The PDK used here is IHP SG13G2 with a modified .lib file: the timing, capacitance and power values were changed, while the .lef, .gds and wire RC files are unchanged. All results below are for the modified .lib, and differ from what the original PDK gives.

--- src/rtl/rx_measure_ctrl.sv ---
// rtl/rx_measure_ctrl.sv - sequencer for the Rx = A2*R_REF/(A1-A2) measurement datapath
//
// Averages 2^AVG_LOG2 ADC samples of channel A1 and then of channel A2.
// It checks that A1avg > A2avg, presents the divider operands, and waits DIV_LAT cycles.
// It then publishes a quotient saturated to 11 bits.
//
// Ports:
//   clk_i, rst_ni          clock, asynchronous active-low reset
//   start_i                one-cycle pulse that starts a measurement (ignored while busy)
//   cont_i                 restart automatically after DONE/ERR
//   adc_req_o, adc_ch_o    conversion request and channel (0 = A1, 1 = A2)
//   adc_ack_i, adc_data_i  conversion result strobe and data
//   div_a_o, div_b_o       divider dividend / divisor, held until the next CHECK
//   div_q_i                divider quotient
//   result_o               last good Rx, saturated to 11'h7FF
//   result_valid_o         one-cycle pulse when result_o updates
//   busy_o                 high outside IDLE
//   err_denom_o            sticky: A1avg <= A2avg
//   err_timeout_o          sticky: no adc_ack within TIMEOUT cycles of a request
//   ovf_o                  sticky: quotient exceeded 2047
module rx_measure_ctrl #(
    parameter logic [13:0] R_REF    = 14'd10000,
    parameter int          AVG_LOG2 = 2,
    parameter int          DIV_LAT  = 26,
    parameter int          TIMEOUT  = 1023
) (
    input  logic        clk_i,
    input  logic        rst_ni,
    input  logic        start_i,
    input  logic        cont_i,
    output logic        adc_req_o,
    output logic        adc_ch_o,
    input  logic        adc_ack_i,
    input  logic [11:0] adc_data_i,
    output logic [25:0] div_a_o,
    output logic [25:0] div_b_o,
    input  logic [25:0] div_q_i,
    output logic [10:0] result_o,
    output logic        result_valid_o,
    output logic        busy_o,
    output logic        err_denom_o,
    output logic        err_timeout_o,
    output logic        ovf_o
);

    localparam int NSAMP  = 1 << AVG_LOG2;
    localparam int WAIT_W = $clog2(TIMEOUT + 1);
    localparam int DIV_W  = $clog2(DIV_LAT + 1);

    typedef enum logic [2:0] {
        S_IDLE,
        S_SAMP_A1,
        S_SAMP_A2,
        S_CHECK,
        S_DIVIDE,
        S_DONE,
        S_ERR
    } state_t;

    state_t              state_q;
    logic [15:0]         acc1_q;
    logic [15:0]         acc2_q;
    logic [4:0]          samp_q;
    logic [WAIT_W-1:0]   wait_q;
    logic [DIV_W-1:0]    div_cnt_q;
    logic                adc_req_q;
    logic                adc_ch_q;
    logic [25:0]         div_a_q;
    logic [25:0]         div_b_q;
    logic [10:0]         result_q;
    logic                result_valid_q;
    logic                busy_q;
    logic                err_denom_q;
    logic                err_timeout_q;
    logic                ovf_q;

    logic [15:0]         acc_sum_d;
    logic [11:0]         avg1_d;
    logic [11:0]         avg2_d;
    logic [25:0]         prod_d;
    logic                last_samp_d;
    logic                restart_d;

    // Accumulator of the channel currently being sampled plus the new sample.
    assign acc_sum_d   = (adc_ch_q ? acc2_q : acc1_q) + {4'b0, adc_data_i};
    assign avg1_d      = 12'(acc1_q >> AVG_LOG2);
    assign avg2_d      = 12'(acc2_q >> AVG_LOG2);
    assign prod_d      = 26'(avg2_d) * 26'(R_REF);
    assign last_samp_d = (samp_q == 5'(NSAMP - 1));

    // A start in IDLE and an auto-restart out of DONE/ERR share the same entry path.
    assign restart_d = ((state_q == S_IDLE) && start_i) ||
                       (((state_q == S_DONE) || (state_q == S_ERR)) && cont_i);

    always_ff @(posedge clk_i or negedge rst_ni) begin
        if (!rst_ni) begin
            state_q        <= S_IDLE;
            acc1_q         <= '0;
            acc2_q         <= '0;
            samp_q         <= '0;
            wait_q         <= '0;
            div_cnt_q      <= '0;
            adc_req_q      <= 1'b0;
            adc_ch_q       <= 1'b0;
            div_a_q        <= '0;
            div_b_q        <= '0;
            result_q       <= '0;
            result_valid_q <= 1'b0;
            busy_q         <= 1'b0;
            err_denom_q    <= 1'b0;
            err_timeout_q  <= 1'b0;
            ovf_q          <= 1'b0;
        end else begin
            result_valid_q <= 1'b0;
            if (restart_d) begin
                state_q       <= S_SAMP_A1;
                acc1_q        <= '0;
                acc2_q        <= '0;
                samp_q        <= '0;
                wait_q        <= '0;
                adc_req_q     <= 1'b1;
                adc_ch_q      <= 1'b0;
                busy_q        <= 1'b1;
                err_denom_q   <= 1'b0;
                err_timeout_q <= 1'b0;
                ovf_q         <= 1'b0;
            end else begin
                case (state_q)
                    S_IDLE: begin
                    end
                    S_SAMP_A1, S_SAMP_A2: begin
                        if (!adc_req_q) begin
                            // One-cycle gap after each ack (and after a channel switch).
                            adc_req_q <= 1'b1;
                            wait_q    <= '0;
                        end else if (adc_ack_i) begin
                            if (adc_ch_q) begin
                                acc2_q <= acc_sum_d;
                            end else begin
                                acc1_q <= acc_sum_d;
                            end
                            adc_req_q <= 1'b0;
                            if (last_samp_d) begin
                                samp_q <= '0;
                                if (state_q == S_SAMP_A1) begin
                                    state_q  <= S_SAMP_A2;
                                    adc_ch_q <= 1'b1;
                                end else begin
                                    state_q <= S_CHECK;
                                end
                            end else begin
                                samp_q <= samp_q + 1'b1;
                            end
                        end else if (wait_q == WAIT_W'(TIMEOUT)) begin
                            state_q       <= S_ERR;
                            adc_req_q     <= 1'b0;
                            err_timeout_q <= 1'b1;
                        end else begin
                            wait_q <= wait_q + 1'b1;
                        end
                    end
                    S_CHECK: begin
                        if (avg1_d <= avg2_d) begin
                            state_q     <= S_ERR;
                            err_denom_q <= 1'b1;
                        end else begin
                            div_a_q   <= prod_d;
                            div_b_q   <= {14'b0, avg1_d - avg2_d};
                            div_cnt_q <= '0;
                            state_q   <= S_DIVIDE;
                        end
                    end
                    S_DIVIDE: begin
                        // Operands have been stable for DIV_LAT cycles at this edge.
                        if (div_cnt_q == DIV_W'(DIV_LAT - 1)) begin
                            state_q        <= S_DONE;
                            result_valid_q <= 1'b1;
                            if (div_q_i > 26'd2047) begin
                                result_q <= 11'h7FF;
                                ovf_q    <= 1'b1;
                            end else begin
                                result_q <= div_q_i[10:0];
                            end
                        end else begin
                            div_cnt_q <= div_cnt_q + 1'b1;
                        end
                    end
                    S_DONE, S_ERR: begin
                        state_q <= S_IDLE;
                        busy_q  <= 1'b0;
                    end
                    default: begin
                        state_q <= S_IDLE;
                        busy_q  <= 1'b0;
                    end
                endcase
            end
        end
    end

    assign adc_req_o      = adc_req_q;
    assign adc_ch_o       = adc_ch_q;
    assign div_a_o        = div_a_q;
    assign div_b_o        = div_b_q;
    assign result_o       = result_q;
    assign result_valid_o = result_valid_q;
    assign busy_o         = busy_q;
    assign err_denom_o    = err_denom_q;
    assign err_timeout_o  = err_timeout_q;
    assign ovf_o          = ovf_q;

endmodule
--- config.mk ---
export PLATFORM = ihp-sg13g2
export DESIGN_NAME = rx_measure_ctrl
export DESIGN_NICKNAME = d
export VERILOG_FILES = /design/src/rtl/rx_measure_ctrl.sv
export SDC_FILE = /design/constraint.sdc
export NUM_CORES = 1
export LEC_CHECK = 0
export ABC_CLOCK_PERIOD_IN_PS = 4000
export BUFFER_PORTS_ARGS = -buffer_cell sg13g2_buf_2
export CAP_MARGIN = 5
export CORE_UTILIZATION = 45
export DETAILED_ROUTE_END_ITERATION = 16
export GPL_ROUTABILITY_DRIVEN = 0
export LIB_FILES = /design/modified/sg13g2_stdcell_typ_1p20V_25C.lib
export PLACE_DENSITY_LB_ADDON = 0.12
export SYNTH_ARGS = -nofsm -noshare
export SYNTH_HDL_FRONTEND = slang
export SYNTH_SLANG_ARGS = --single-unit
--- constraint.sdc ---
create_clock -name clk_i -period 4 [get_ports clk_i]
set_input_delay 1 -clock clk_i [delete_from_list [all_inputs] [get_ports clk_i]]
set_output_delay 1 -clock clk_i [all_outputs]
set_load 0.05 [all_outputs]
--- ihp-sg13g2_excerpts/config.mk ---
# Some lines of ihp-sg13g2/config.mk
# The design's config.mk overrides what is set with ?=.
export DONT_USE_CELLS += \
sg13g2_lgcp_1 \
sg13g2_sighold \
sg13g2_slgcp_1 \
sg13g2_dfrbp_2
export IO_PLACER_V ?= Metal2
export IO_PLACER_H ?= Metal3
export CORE_MARGIN ?= 17.5
export PLACE_DENSITY ?= 0.65
export MIN_ROUTING_LAYER    ?= Metal2
export MAX_ROUTING_LAYER    ?= Metal5
--- ihp-sg13g2_excerpts/tech.lef ---
# Some lines of ihp-sg13g2/lef/sg13g2_tech.lef
LAYER Metal2
  TYPE ROUTING ;
  DIRECTION VERTICAL ;
  PITCH 0.48 ;
  WIDTH 0.20 ;
END Metal2
LAYER Metal3
  TYPE ROUTING ;
  DIRECTION HORIZONTAL ;
  PITCH 0.42 ;
  WIDTH 0.20 ;
END Metal3
LAYER Metal4
  TYPE ROUTING ;
  DIRECTION VERTICAL ;
  PITCH 0.48 ;
  WIDTH 0.20 ;
END Metal4
LAYER Metal5
  TYPE ROUTING ;
  DIRECTION HORIZONTAL ;
  PITCH 0.42 ;
  WIDTH 0.20 ;
END Metal5
# Some lines of ihp-sg13g2/lef/sg13g2_stdcell.lef
SITE CoreSite
  CLASS CORE ;
  SIZE 0.48 BY 3.78 ;
END CoreSite
--- ihp-sg13g2_excerpts/setRC.tcl ---
# Some lines of ihp-sg13g2/setRC.tcl
# kohm/um and pF/um, for estimates until the routed wires are extracted.
set_layer_rc -layer Metal2 -resistance 2.53519E-03 -capacitance 1.69121E-04
set_layer_rc -layer Metal3 -resistance 1.54329E-03 -capacitance 1.82832E-04
set_layer_rc -layer Metal4 -resistance 6.31424E-04 -capacitance 1.66454E-04
set_layer_rc -layer Metal5 -resistance 6.84051E-04 -capacitance 8.57431E-05
set_wire_rc -signal -resistance 2.07259E-03 -capacitance 1.73072E-04
set_wire_rc -clock -resistance 2.48603E-03 -capacitance 1.44812E-04
--- ihp-sg13g2_excerpts/modified/cells.lib ---
/* Modified .lib (not the original IHP SG13G2 values) */
/* Excerpt of the modified library that the flow read. Cells: for some kinds of gate, the type with
   the most total area after synthesis. It also covers part of the worst setup path after synthesis.
   Some of that path's arcs have their delay table, with only the index points near the path's slews
   and loads. Where several tables fit an arc's edges, the slowest sets its delay; tables that set
   no delay on this path are left out. The other tables are samples, cut to their first index
   points. Other cells, attributes and tables are omitted. */
/* /design/modified/sg13g2_stdcell_typ_1p20V_25C.lib (modified) */
library (sg13g2_stdcell_typ_1p20V_25C) {
  delay_model : table_lookup;
  capacitive_load_unit (1,pf);
  leakage_power_unit : "1pW";
  time_unit : "1ns";
  voltage_unit : "1V";
  nom_voltage : 1.2;
  power_lut_template (POWER_7x7ds1) {
    variable_1 : input_transition_time;
    variable_2 : total_output_net_capacitance;
  }
  lu_table_template (TIMING_DELAY_7x7ds1) {
    variable_1 : input_net_transition;
    variable_2 : total_output_net_capacitance;
  }
  power_lut_template (passive_POWER_7x1ds1) {
    variable_1 : input_transition_time;
  }
  cell (sg13g2_a21oi_1) {
    area : 9.072;
    cell_leakage_power : 48.0803;
    pin (Y) {
      direction : "output";
      function : "!((A1*A2)+B1)";
    }
    pin (A1) {
      direction : "input";
      capacitance : 0.0029235;
      rise_capacitance : 0.00289634;
      fall_capacitance : 0.00295066;
    }
    pin (A2) {
      direction : "input";
      capacitance : 0.00295801;
      rise_capacitance : 0.00300295;
      fall_capacitance : 0.00291307;
    }
    pin (B1) {
      direction : "input";
      capacitance : 0.00279194;
      rise_capacitance : 0.00286034;
      fall_capacitance : 0.00272356;
    }
  }
  cell (sg13g2_a221oi_1) {
    area : 14.5152;
    pin (Y) {
      direction : "output";
      function : "!((A1*A2)+(B1*B2)+C1)";
      timing () {
        related_pin : "A2";
        timing_sense : negative_unate;
        timing_type : combinational;
        when : "(A1 * !B1 * !B2 * !C1)";
        cell_fall (TIMING_DELAY_7x7ds1) {
          index_1 ("0.3294, 0.6408");
          index_2 ("0.001, 0.0234");
          values ( \
            "0.239365, 0.457235", \
            "0.321954, 0.602412" \
          );
        }
      }
    }
    pin (A1) {
      direction : "input";
      capacitance : 0.00287755;
      rise_capacitance : 0.00285301;
      fall_capacitance : 0.00290209;
    }
    pin (A2) {
      direction : "input";
      capacitance : 0.0029124;
      rise_capacitance : 0.00295924;
      fall_capacitance : 0.00286556;
    }
    pin (B1) {
      direction : "input";
      capacitance : 0.00283679;
      rise_capacitance : 0.00282872;
      fall_capacitance : 0.00284486;
    }
    pin (B2) {
      direction : "input";
      capacitance : 0.00292997;
      rise_capacitance : 0.00299269;
      fall_capacitance : 0.00286726;
    }
    pin (C1) {
      direction : "input";
      capacitance : 0.00277022;
      rise_capacitance : 0.00284537;
      fall_capacitance : 0.00269508;
    }
  }
  cell (sg13g2_and2_1) {
    area : 9.072;
    cell_leakage_power : 72.9333;
    pin (X) {
      direction : "output";
      function : "(A*B)";
      timing () {
        related_pin : "A";
        timing_sense : positive_unate;
        timing_type : combinational;
        cell_rise (TIMING_DELAY_7x7ds1) {
          index_1 ("0.0186, 0.0966, 0.174");
          index_2 ("0.001, 0.0234");
          values ( \
            "0.106076, 0.216131", \
            "0.15758, 0.269192", \
            "0.191378, 0.304312" \
          );
        }
      }
    }
    pin (A) {
      direction : "input";
      capacitance : 0.00223745;
      rise_capacitance : 0.00223905;
      fall_capacitance : 0.00223585;
    }
    pin (B) {
      direction : "input";
      capacitance : 0.00223179;
      rise_capacitance : 0.00227876;
      fall_capacitance : 0.00218481;
    }
  }
  cell (sg13g2_buf_1) {
    area : 7.2576;
    cell_leakage_power : 46.3331;
    pin (X) {
      direction : "output";
      function : "A";
    }
    pin (A) {
      direction : "input";
      capacitance : 0.00201442;
      rise_capacitance : 0.00204053;
      fall_capacitance : 0.0019883;
    }
  }
  cell (sg13g2_buf_16) {
    area : 45.36;
    pin (X) {
      direction : "output";
      function : "A";
      timing () {
        related_pin : "A";
        timing_sense : positive_unate;
        timing_type : combinational;
        cell_rise (TIMING_DELAY_7x7ds1) {
          index_1 ("0.0966, 0.174");
          index_2 ("0.001, 0.3744");
          values ( \
            "0.164754, 0.297046", \
            "0.207726, 0.343566" \
          );
        }
      }
    }
    pin (A) {
      direction : "input";
      capacitance : 0.0151744;
      rise_capacitance : 0.0154289;
      fall_capacitance : 0.01492;
    }
  }
  cell (sg13g2_dfrbpq_1) {
    area : 48.9888;
    cell_leakage_power : 229.732;
    pin (Q) {
      direction : "output";
      function : "IQ";
      timing () {
        related_pin : "CLK";
        timing_sense : non_unate;
        timing_type : rising_edge;
        cell_rise (TIMING_DELAY_7x7ds1) {
          index_1 ("0.0186, 0.0966");
          index_2 ("0.001, 0.0234");
          values ( \
            "0.303245, 0.429819", \
            "0.376133, 0.503822" \
          );
        }
      }
    }
    pin (CLK) {
      direction : "input";
      capacitance : 0.00240962;
      rise_capacitance : 0.00258333;
      fall_capacitance : 0.00220696;
      internal_power () {
        rise_power (passive_POWER_7x1ds1) {
          index_1 ("0.0186, 0.0966");
          values ( \
            "0.0107154, 0.0103407" \
          );
        }
      }
    }
    pin (D) {
      direction : "input";
      capacitance : 0.00123507;
      rise_capacitance : 0.00122629;
      fall_capacitance : 0.00124386;
    }
    pin (RESET_B) {
      direction : "input";
      capacitance : 0.00442539;
      rise_capacitance : 0.00443403;
      fall_capacitance : 0.00441819;
    }
    ff (IQ,IQN) {
      clear : "RESET_B'";
      clocked_on : "CLK";
      next_state : "D";
    }
  }
  cell (sg13g2_inv_1) {
    area : 5.4432;
    cell_leakage_power : 40.322;
    pin (Y) {
      direction : "output";
      function : "!(A)";
      timing () {
        related_pin : "A";
        timing_sense : negative_unate;
        timing_type : combinational;
        cell_rise (TIMING_DELAY_7x7ds1) {
          index_1 ("0.0186, 0.0966, 0.174");
          index_2 ("0.001, 0.0234");
          values ( \
            "0.0255002, 0.105272", \
            "0.0493934, 0.15795", \
            "0.0613295, 0.199677" \
          );
        }
      }
    }
    pin (A) {
      direction : "input";
      capacitance : 0.00295347;
      rise_capacitance : 0.00300678;
      fall_capacitance : 0.00290018;
    }
  }
  cell (sg13g2_mux2_1) {
    area : 18.144;
    cell_leakage_power : 197.071;
    pin (X) {
      direction : "output";
      function : "(!S*A0)+(S*A1)";
      timing () {
        related_pin : "S";
        timing_sense : negative_unate;
        timing_type : combinational;
        when : "(A0 * !A1)";
        cell_fall (TIMING_DELAY_7x7ds1) {
          index_1 ("0.3294, 0.6408, 1.263");
          index_2 ("0.001, 0.0234");
          values ( \
            "0.344624, 0.446235", \
            "0.413362, 0.51501", \
            "0.508567, 0.61132" \
          );
        }
      }
    }
    pin (A0) {
      direction : "input";
      capacitance : 0.0035313;
      rise_capacitance : 0.00358522;
      fall_capacitance : 0.00347736;
    }
    pin (A1) {
      direction : "input";
      capacitance : 0.00366345;
      rise_capacitance : 0.00371716;
      fall_capacitance : 0.00360975;
    }
    pin (S) {
      direction : "input";
      capacitance : 0.00641389;
      rise_capacitance : 0.00647267;
      fall_capacitance : 0.00635512;
    }
  }
  cell (sg13g2_nand2_1) {
    area : 7.2576;
    cell_leakage_power : 48.7474;
    pin (Y) {
      direction : "output";
      function : "!(A*B)";
      internal_power () {
        related_pin : "B";
        rise_power (POWER_7x7ds1) {
          index_1 ("0.0186, 0.0966, 0.174");
          index_2 ("0.001, 0.0234, 0.039");
          values ( \
            "0.00214833, 0.00231082, 0.00228364", \
            "0.00198032, 0.00216089, 0.00216662", \
            "0.00210844, 0.00209298, 0.00213385" \
          );
        }
      }
    }
    pin (A) {
      direction : "input";
      capacitance : 0.00337654;
      rise_capacitance : 0.00342534;
      fall_capacitance : 0.00332774;
    }
    pin (B) {
      direction : "input";
      capacitance : 0.0034844;
      rise_capacitance : 0.00362236;
      fall_capacitance : 0.00334643;
    }
  }
  cell (sg13g2_nand2_2) {
    area : 10.8864;
    pin (Y) {
      direction : "output";
      function : "!(A*B)";
      timing () {
        related_pin : "B";
        timing_sense : negative_unate;
        timing_type : combinational;
        cell_rise (TIMING_DELAY_7x7ds1) {
          index_1 ("0.0966, 0.174, 0.3294, 0.6408");
          index_2 ("0.001, 0.0468, 0.078");
          values ( \
            "0.0829136, 0.226957, 0.303093", \
            "0.104039, 0.285678, 0.369937", \
            "0.132022, 0.377927, 0.483072", \
            "0.165064, 0.512055, 0.653363" \
          );
        }
      }
    }
    pin (A) {
      direction : "input";
      capacitance : 0.0065422;
      rise_capacitance : 0.00665054;
      fall_capacitance : 0.00643387;
    }
    pin (B) {
      direction : "input";
      capacitance : 0.00668436;
      rise_capacitance : 0.0069642;
      fall_capacitance : 0.00640452;
    }
  }
  cell (sg13g2_nor2_1) {
    area : 7.2576;
    cell_leakage_power : 31.5109;
    pin (Y) {
      direction : "output";
      function : "!(A+B)";
      timing () {
        related_pin : "A";
        timing_sense : negative_unate;
        timing_type : combinational;
        cell_rise (TIMING_DELAY_7x7ds1) {
          index_1 ("0.0186, 0.0966, 0.174");
          index_2 ("0.001, 0.0234, 0.039");
          values ( \
            "0.0591465, 0.243813, 0.370401", \
            "0.0925109, 0.287696, 0.414711", \
            "0.11064, 0.325986, 0.454621" \
          );
        }
      }
    }
    pin (A) {
      direction : "input";
      capacitance : 0.00285824;
      rise_capacitance : 0.00283145;
      fall_capacitance : 0.00288503;
    }
    pin (B) {
      direction : "input";
      capacitance : 0.00274392;
      rise_capacitance : 0.0028132;
      fall_capacitance : 0.00267462;
    }
  }
  cell (sg13g2_o21ai_1) {
    area : 9.072;
    cell_leakage_power : 87.3816;
    pin (Y) {
      direction : "output";
      function : "!((A1+A2)*B1)";
      timing () {
        related_pin : "A1";
        timing_sense : negative_unate;
        timing_type : combinational;
        cell_rise (TIMING_DELAY_7x7ds1) {
          index_1 ("0.0186, 0.0966");
          index_2 ("0.001, 0.0234");
          values ( \
            "0.0835519, 0.279534", \
            "0.119185, 0.32004" \
          );
        }
      }
    }
    pin (A1) {
      direction : "input";
      capacitance : 0.00441673;
      rise_capacitance : 0.00453808;
      fall_capacitance : 0.00429539;
    }
    pin (A2) {
      direction : "input";
      capacitance : 0.00437619;
      rise_capacitance : 0.00462108;
      fall_capacitance : 0.00413129;
    }
    pin (B1) {
      direction : "input";
      capacitance : 0.00420462;
      rise_capacitance : 0.0043225;
      fall_capacitance : 0.00408673;
    }
  }
  cell (sg13g2_or2_1) {
    area : 9.072;
    cell_leakage_power : 68.937;
    pin (X) {
      direction : "output";
      function : "(A+B)";
    }
    pin (A) {
      direction : "input";
      capacitance : 0.00293781;
      rise_capacitance : 0.00292657;
      fall_capacitance : 0.00294905;
    }
    pin (B) {
      direction : "input";
      capacitance : 0.00273357;
      rise_capacitance : 0.00279526;
      fall_capacitance : 0.00267187;
    }
  }
  cell (sg13g2_or3_1) {
    area : 12.7008;
    pin (X) {
      direction : "output";
      function : "(A+B+C)";
      timing () {
        related_pin : "C";
        timing_sense : positive_unate;
        timing_type : combinational;
        cell_rise (TIMING_DELAY_7x7ds1) {
          index_1 ("0.0966, 0.174, 0.3294, 0.6408");
          index_2 ("0.001, 0.0234, 0.039");
          values ( \
            "0.133412, 0.229922, 0.292477", \
            "0.166205, 0.26442, 0.327312", \
            "0.212373, 0.315632, 0.377637", \
            "0.276283, 0.391198, 0.453174" \
          );
        }
      }
    }
    pin (A) {
      direction : "input";
      capacitance : 0.00308713;
      rise_capacitance : 0.00309972;
      fall_capacitance : 0.00307456;
    }
    pin (B) {
      direction : "input";
      capacitance : 0.00300788;
      rise_capacitance : 0.00305161;
      fall_capacitance : 0.00296415;
    }
    pin (C) {
      direction : "input";
      capacitance : 0.00285967;
      rise_capacitance : 0.00297427;
      fall_capacitance : 0.00274507;
    }
  }
  cell (sg13g2_tielo) {
    area : 7.2576;
    cell_leakage_power : 39.9151;
    pin (L_LO) {
      direction : "output";
      function : "0";
    }
  }
  cell (sg13g2_xnor2_1) {
    area : 14.5152;
    cell_leakage_power : 109.07;
    pin (Y) {
      direction : "output";
      function : "!(A^B)";
      timing () {
        related_pin : "B";
        timing_sense : non_unate;
        timing_type : combinational;
        cell_rise (TIMING_DELAY_7x7ds1) {
          index_1 ("0.0186, 0.0966");
          index_2 ("0.001, 0.0234");
          values ( \
            "0.0890946, 0.340597", \
            "0.14258, 0.408661" \
          );
        }
      }
      internal_power () {
        related_pin : "B";
        rise_power (POWER_7x7ds1) {
          index_1 ("0.0186, 0.0966");
          index_2 ("0.001, 0.0234");
          values ( \
            "0.00525008, 0.00522826", \
            "0.00502753, 0.00513158" \
          );
        }
      }
    }
    pin (A) {
      direction : "input";
      capacitance : 0.00612775;
      rise_capacitance : 0.00616393;
      fall_capacitance : 0.00609157;
    }
    pin (B) {
      direction : "input";
      capacitance : 0.00554626;
      rise_capacitance : 0.00556947;
      fall_capacitance : 0.00552304;
    }
  }
}
Results with the modified .lib:
## The excerpt's cells in the synthesized netlist

Cells by type:

| library cell | count | area (µm²) |
|---|---|---|
| dfrbpq_1 | 103 | 5045.8 |
| xnor2_1 | 69 | 1001.5 |
| nand2_1 | 124 | 899.9 |
| mux2_1 | 43 | 780.2 |
| nor2_1 | 101 | 733.0 |
| a21oi_1 | 80 | 725.8 |
| o21ai_1 | 76 | 689.5 |
| buf_1 | 67 | 486.3 |
| and2_1 | 28 | 254.0 |
| a221oi_1 | 17 | 246.8 |
| inv_1 | 43 | 234.1 |
| or2_1 | 18 | 163.3 |
| or3_1 | 5 | 63.5 |
| buf_16 | 1 | 45.4 |
| nand2_2 | 2 | 21.8 |
| tielo | 1 | 7.3 |
| other types (23) | 296 | 3412.1 |
| all cells | 1074 | 14810.1 |

## Worst setup path after synthesis, arc by arc

No wires, ideal clock.

- Kind: register to register
- Launch clock arrival: 0.0000 ns

Arcs:

| library cell | arc | edge in and out | input transition (ns) | fanout | output load (pF) | cell delay (ns) |
|---|---|---|---|---|---|---|
| dfrbpq_1 | CLK->Q | rise->rise | 0.0000 | 1 | 0.0154 | 0.3672 |
| buf_16 | A->X | rise->rise | 0.1407 | 9 | 0.0308 | 0.2000 |
| xnor2_1 | B->Y | rise->rise | 0.0483 | 4 | 0.0214 | 0.3433 |
| mux2_1 | S->X | rise->fall | 0.3863 | 1 | 0.0029 | 0.3656 |
| a221oi_1 | A2->Y | fall->rise | 0.0553 | 3 | 0.0128 | 0.3854 |
| a221oi_1 | A2->Y | rise->fall | 0.3677 | 3 | 0.0127 | 0.3672 |
| nand2_2 | B->Y | fall->rise | 0.2626 | 6 | 0.0236 | 0.2278 |
| xnor2_1 | A->Y | rise->rise | 0.1771 | 2 | 0.0085 | 0.2822 |
| or3_1 | C->X | rise->rise | 0.3123 | 1 | 0.0056 | 0.2283 |
| a21oi_2 | A1->Y | rise->fall | 0.0630 | 6 | 0.0221 | 0.1628 |
| or4_2 | C->X | fall->fall | 0.1415 | 3 | 0.0122 | 0.3989 |
| a21o_2 | A1->X | fall->fall | 0.0981 | 2 | 0.0067 | 0.2541 |
| nand4_1 | D->Y | fall->rise | 0.0604 | 1 | 0.0036 | 0.1029 |
| nand3_1 | B->Y | rise->fall | 0.1559 | 1 | 0.0012 | 0.1600 |

- Arrival time: 3.8459 ns
- Data required time: 3.7222 ns
- Setup slack: -0.1236 ns

Results with the modified .lib:
==> run_results.csv <==
group,metric,value,unit
status,status,"finished with violations",
status,violations,"max-fanout violations, negative setup slack",
power,p_switching,1.21,mW
power,sequentialPowerShare,43.4,%
grt,grt_max_degree,17,
setup_path,crit_type,"flop to flop",
setup_path,crit_arrival,4.45,ns
floorplan,fp-row-count,47,
placed_design,io_buffers,94,
route,drt_iter0_drc,373,
setup_path,crit_fanout,6,
cells_and_area,seq_area,5060,sq um
synthesis,syn_inst,1074,
cells_and_area,multiInputGateArea,8550,sq um
cells_and_area,final_area,17900,sq um
synthesis,syn_avg_cell_area,13.8,sq um
cts,cts_tree,"built",
cts,root_buffer,"buf_8",
floorplan,core_area,32100,sq um
power,pwr-share-comb,30.6,%
setup_path,worst_setup_path_start_kind,"flop",
power,p_sw_share,30.1,%
synthesis,synth_top_cell_by_area,"dfrbpq_1",
cts,cts_sinks,103,
synthesis,synth_compound_area_share,15.0,%
grt,grt_pass1_vias,8047,
cells_and_area,area_growth,21.0,%
synthesis,synth_area_leaders,"dfrbpq_1, xnor2_1, nand2_1, mux2_1, nor2_1",
synthesis,synth-simple-area-share,25.8,%
power,leakage,624,nW
timing,max-slew-margin-rel,82.0,%
run,max-cap-violations,0,
synthesis,netlist.area_leader.share,34.1,%
synthesis,ys_seq_area_share,34.1,%
power,p_int,2.82,mW
floorplan,start_util,46.1,%
route,vias,7820,
synthesis,syn_area,14800,sq um
setup_path,rr_worst_depth,12,
route,wl_metal4,690,microns
route,totalWireLength,30000,microns
cells_and_area,layout_commonest_cell,"buf_1",
cells_and_area,stdcell_count,1373,
cells_and_area,fin_util,55.8,%
cts,htree_levels,4,
route,drtPass1Iterations,5,
floorplan,die_y,216,microns
floorplan,die_x,216,microns
grt,grt_overflow,0,
cts,insertion_delay,0.55,ns
setup_path,required,4.24,ns
power,power,4.04,mW
cts,clk_pin_slew,0.06,ns
cells_and_area,fill_cells,1894,
synthesis,synth_xor_area_share,10.5,%
power,pwr-share-clk,26.0,%
synthesis,ys_ff_latch,103,
timing,drv_fanout,1,
cells_and_area,diodes,0,
power,max-vdd-ir-drop,4580,uV
route,viasPerCell,5.70,
synthesis,synth_comb_area_leader,"simple AND/OR/NAND/NOR gates",
hold_path,hold_path_class,"flop to flop",
cts,cts_buffer_depth,2,
grt,antenna_found_initial,0,
grt,grt_usage,8.44,%
floorplan,pin_count,113,
cts,cts_buffers,17,
route,ant_nets,0,
timing,clock-skew-final,0.00951,ns
floorplan,n_tap_cell,0,
timing,fin_crit_sh,105,%
route,wl_per_cell,21.9,microns
synthesis,yosysWarnings,1,
timing,fmax,237,MHz
setup_path,cp-end-kind,"flop",
timing,tightest_slew,0.450,ns
placed_design,placed_area,16600,sq um
cells_and_area,drive_gt1_share,14.9,%
timing,rsz0062_at_grt,"true",
cells_and_area,nNetsFinal,1403,
grt,grt_pass1_wl,48100,microns
route,wl_metal2,15500,microns
timing,hold_viol,0,
timing,period_minus_slack,4.22,ns
power,powerDensity,225,nW/um^2
synthesis,synth.area.mux_share,5.40,%
route,drc,0,
placed_design,placed_cells,1316,
floorplan,die_area,46800,sq um
timing,worst_slack,-0.217,ns
timing,tns,-1.47,ns
hold_path,worstHoldPathCells,2,
cells_and_area,final_cell_mix,"buf_1, buf_2, nand2_1",
synthesis,yosysUniqueCellTypes,39,
timing,setup_viol,9,
route,routed-wl-metal3,13800,microns
timing,final_max_slew_viol_count,0,
placed_design,dp_hpwl,24200,microns
sequential cells by signal, summed over array words and instances (netlist names), 3 cells and up:
signal	flops
acc1_q	14
acc2_q	14
div_a_o	22
div_b_o	12
div_cnt_q	5
result_o	11
samp_q	5
state_q	3
wait_q	10
power groups by stage:
stage          Clock, mW  Sequential (mW)  Combinational (mW)
4_1_cts             1.08             1.75                1.21
5_1_grt             1.12             1.77                1.36
2_1_floorplan          0             1.92               0.703
3_3_place_gp           0             1.78                1.20
6_report            1.05             1.75                1.23
3_5_place_dp           0             1.78                1.21
logic make-up (layout without fill, tap and decap cells):
| logic type | Yosys count | in the layout |
|---|---|---|
| AND/OR/NAND/NOR | 448 | 448 |
| AO/OA/AOI/OAI | 220 | 220 |
| multiplexers | 44 | 44 |
| buffers and inverters | 151 | 433 |
| flip-flops | 103 | 103 |
| XOR/XNOR | 107 | 107 |
| other | 1 | 18 |
cell usage after synthesis:
cell and count:
nand2_1 124, dfrbpq_1 103, nor2_1 101, a21oi_1 80, o21ai_1 76, xnor2_1 69
buf_1 67, nand3_1 47, inv_1 43, mux2_1 43, xor2_1 38, and2_1 28
nand2b_1 28, nor3_1 25, a22oi_1 22, a21o_1 21, nor2b_1 21, nand4_1 19
or2_1 18, a221oi_1 17, buf_4 17, buf_2 10, buf_8 10, nor4_1 10
and3_1 7, or3_1 5, and4_1 4, nand3b_1 4, a21oi_2 3, inv_2 3
nand2_2 2, or4_1 2, a21o_2 1, buf_16 1, mux2_2 1, nor2_2 1
or3_2 1, or4_2 1, tielo 1
critical path: stages, from the launching register on:
cell,delay [ns]
dfrbpq_2,0.41
xnor2_1,0.39
mux2_1,0.37
a221oi_1,0.41
a221oi_1,0.45
nand2_2,0.23
xnor2_1,0.24
or3_1,0.27
a21oi_2,0.25
or4_2,0.27
a21o_2,0.21
nand3_1,0.15
a221oi_1,0.25
area by class of cell:
cell class / instances / share of cell area [%]
Clock buffer: 32 / 4.88
Inverter: 46 / 1.43
Multi-Input combinational cell: 819 / 47.7
Sequential cell: 103 / 28.2
Tie cell: 18 / 0.729
Timing Repair Buffer: 355 / 17.1
per-layer routing:
metal	GRT usage [%]	share of wire, %
Metal2	19.8	52
Metal3	14.5	46
Metal4	0	2.3
Metal5	0	0
final timing paths:
kind | start | end | slack (ns)
max | acc2_q[7] | div_a_o[25] | -0.22
min | err_denom_o | err_denom_o | 0.58
max reg2reg | acc2_q[7] | div_a_o[25] | -0.22
min reg2reg | err_denom_o | err_denom_o | 0.58
max in group asynchronous | rst_ni | div_a_o[8] | 1.95
min in group asynchronous | rst_ni | acc1_q[11] | 0.93
per-stage QoR:
step | hold WS (ns) | worst slack (ns)
after floorplan | 0.534 | -0.0726
after global placement | 0.538 | -0.193
after detailed placement | 0.549 | -0.248
after CTS | 0.586 | -0.215
after global routing | 0.612 | -0.619
final | 0.575 | -0.217
timing repair:
| item | CTS | global route |
|---|---|---|
| gates cloned | 0 | 0 |
| setup endpoints to repair | 16 | 47 |
| setup buffers | 10 | 16 |
| endpoints found under the hold margin | 0 | 0 |
| pin swaps | 18 | 39 |
| hold buffers | 0 | 0 |
| resized for setup | 10 | 48 |
(Power assumes the default switching activity.)
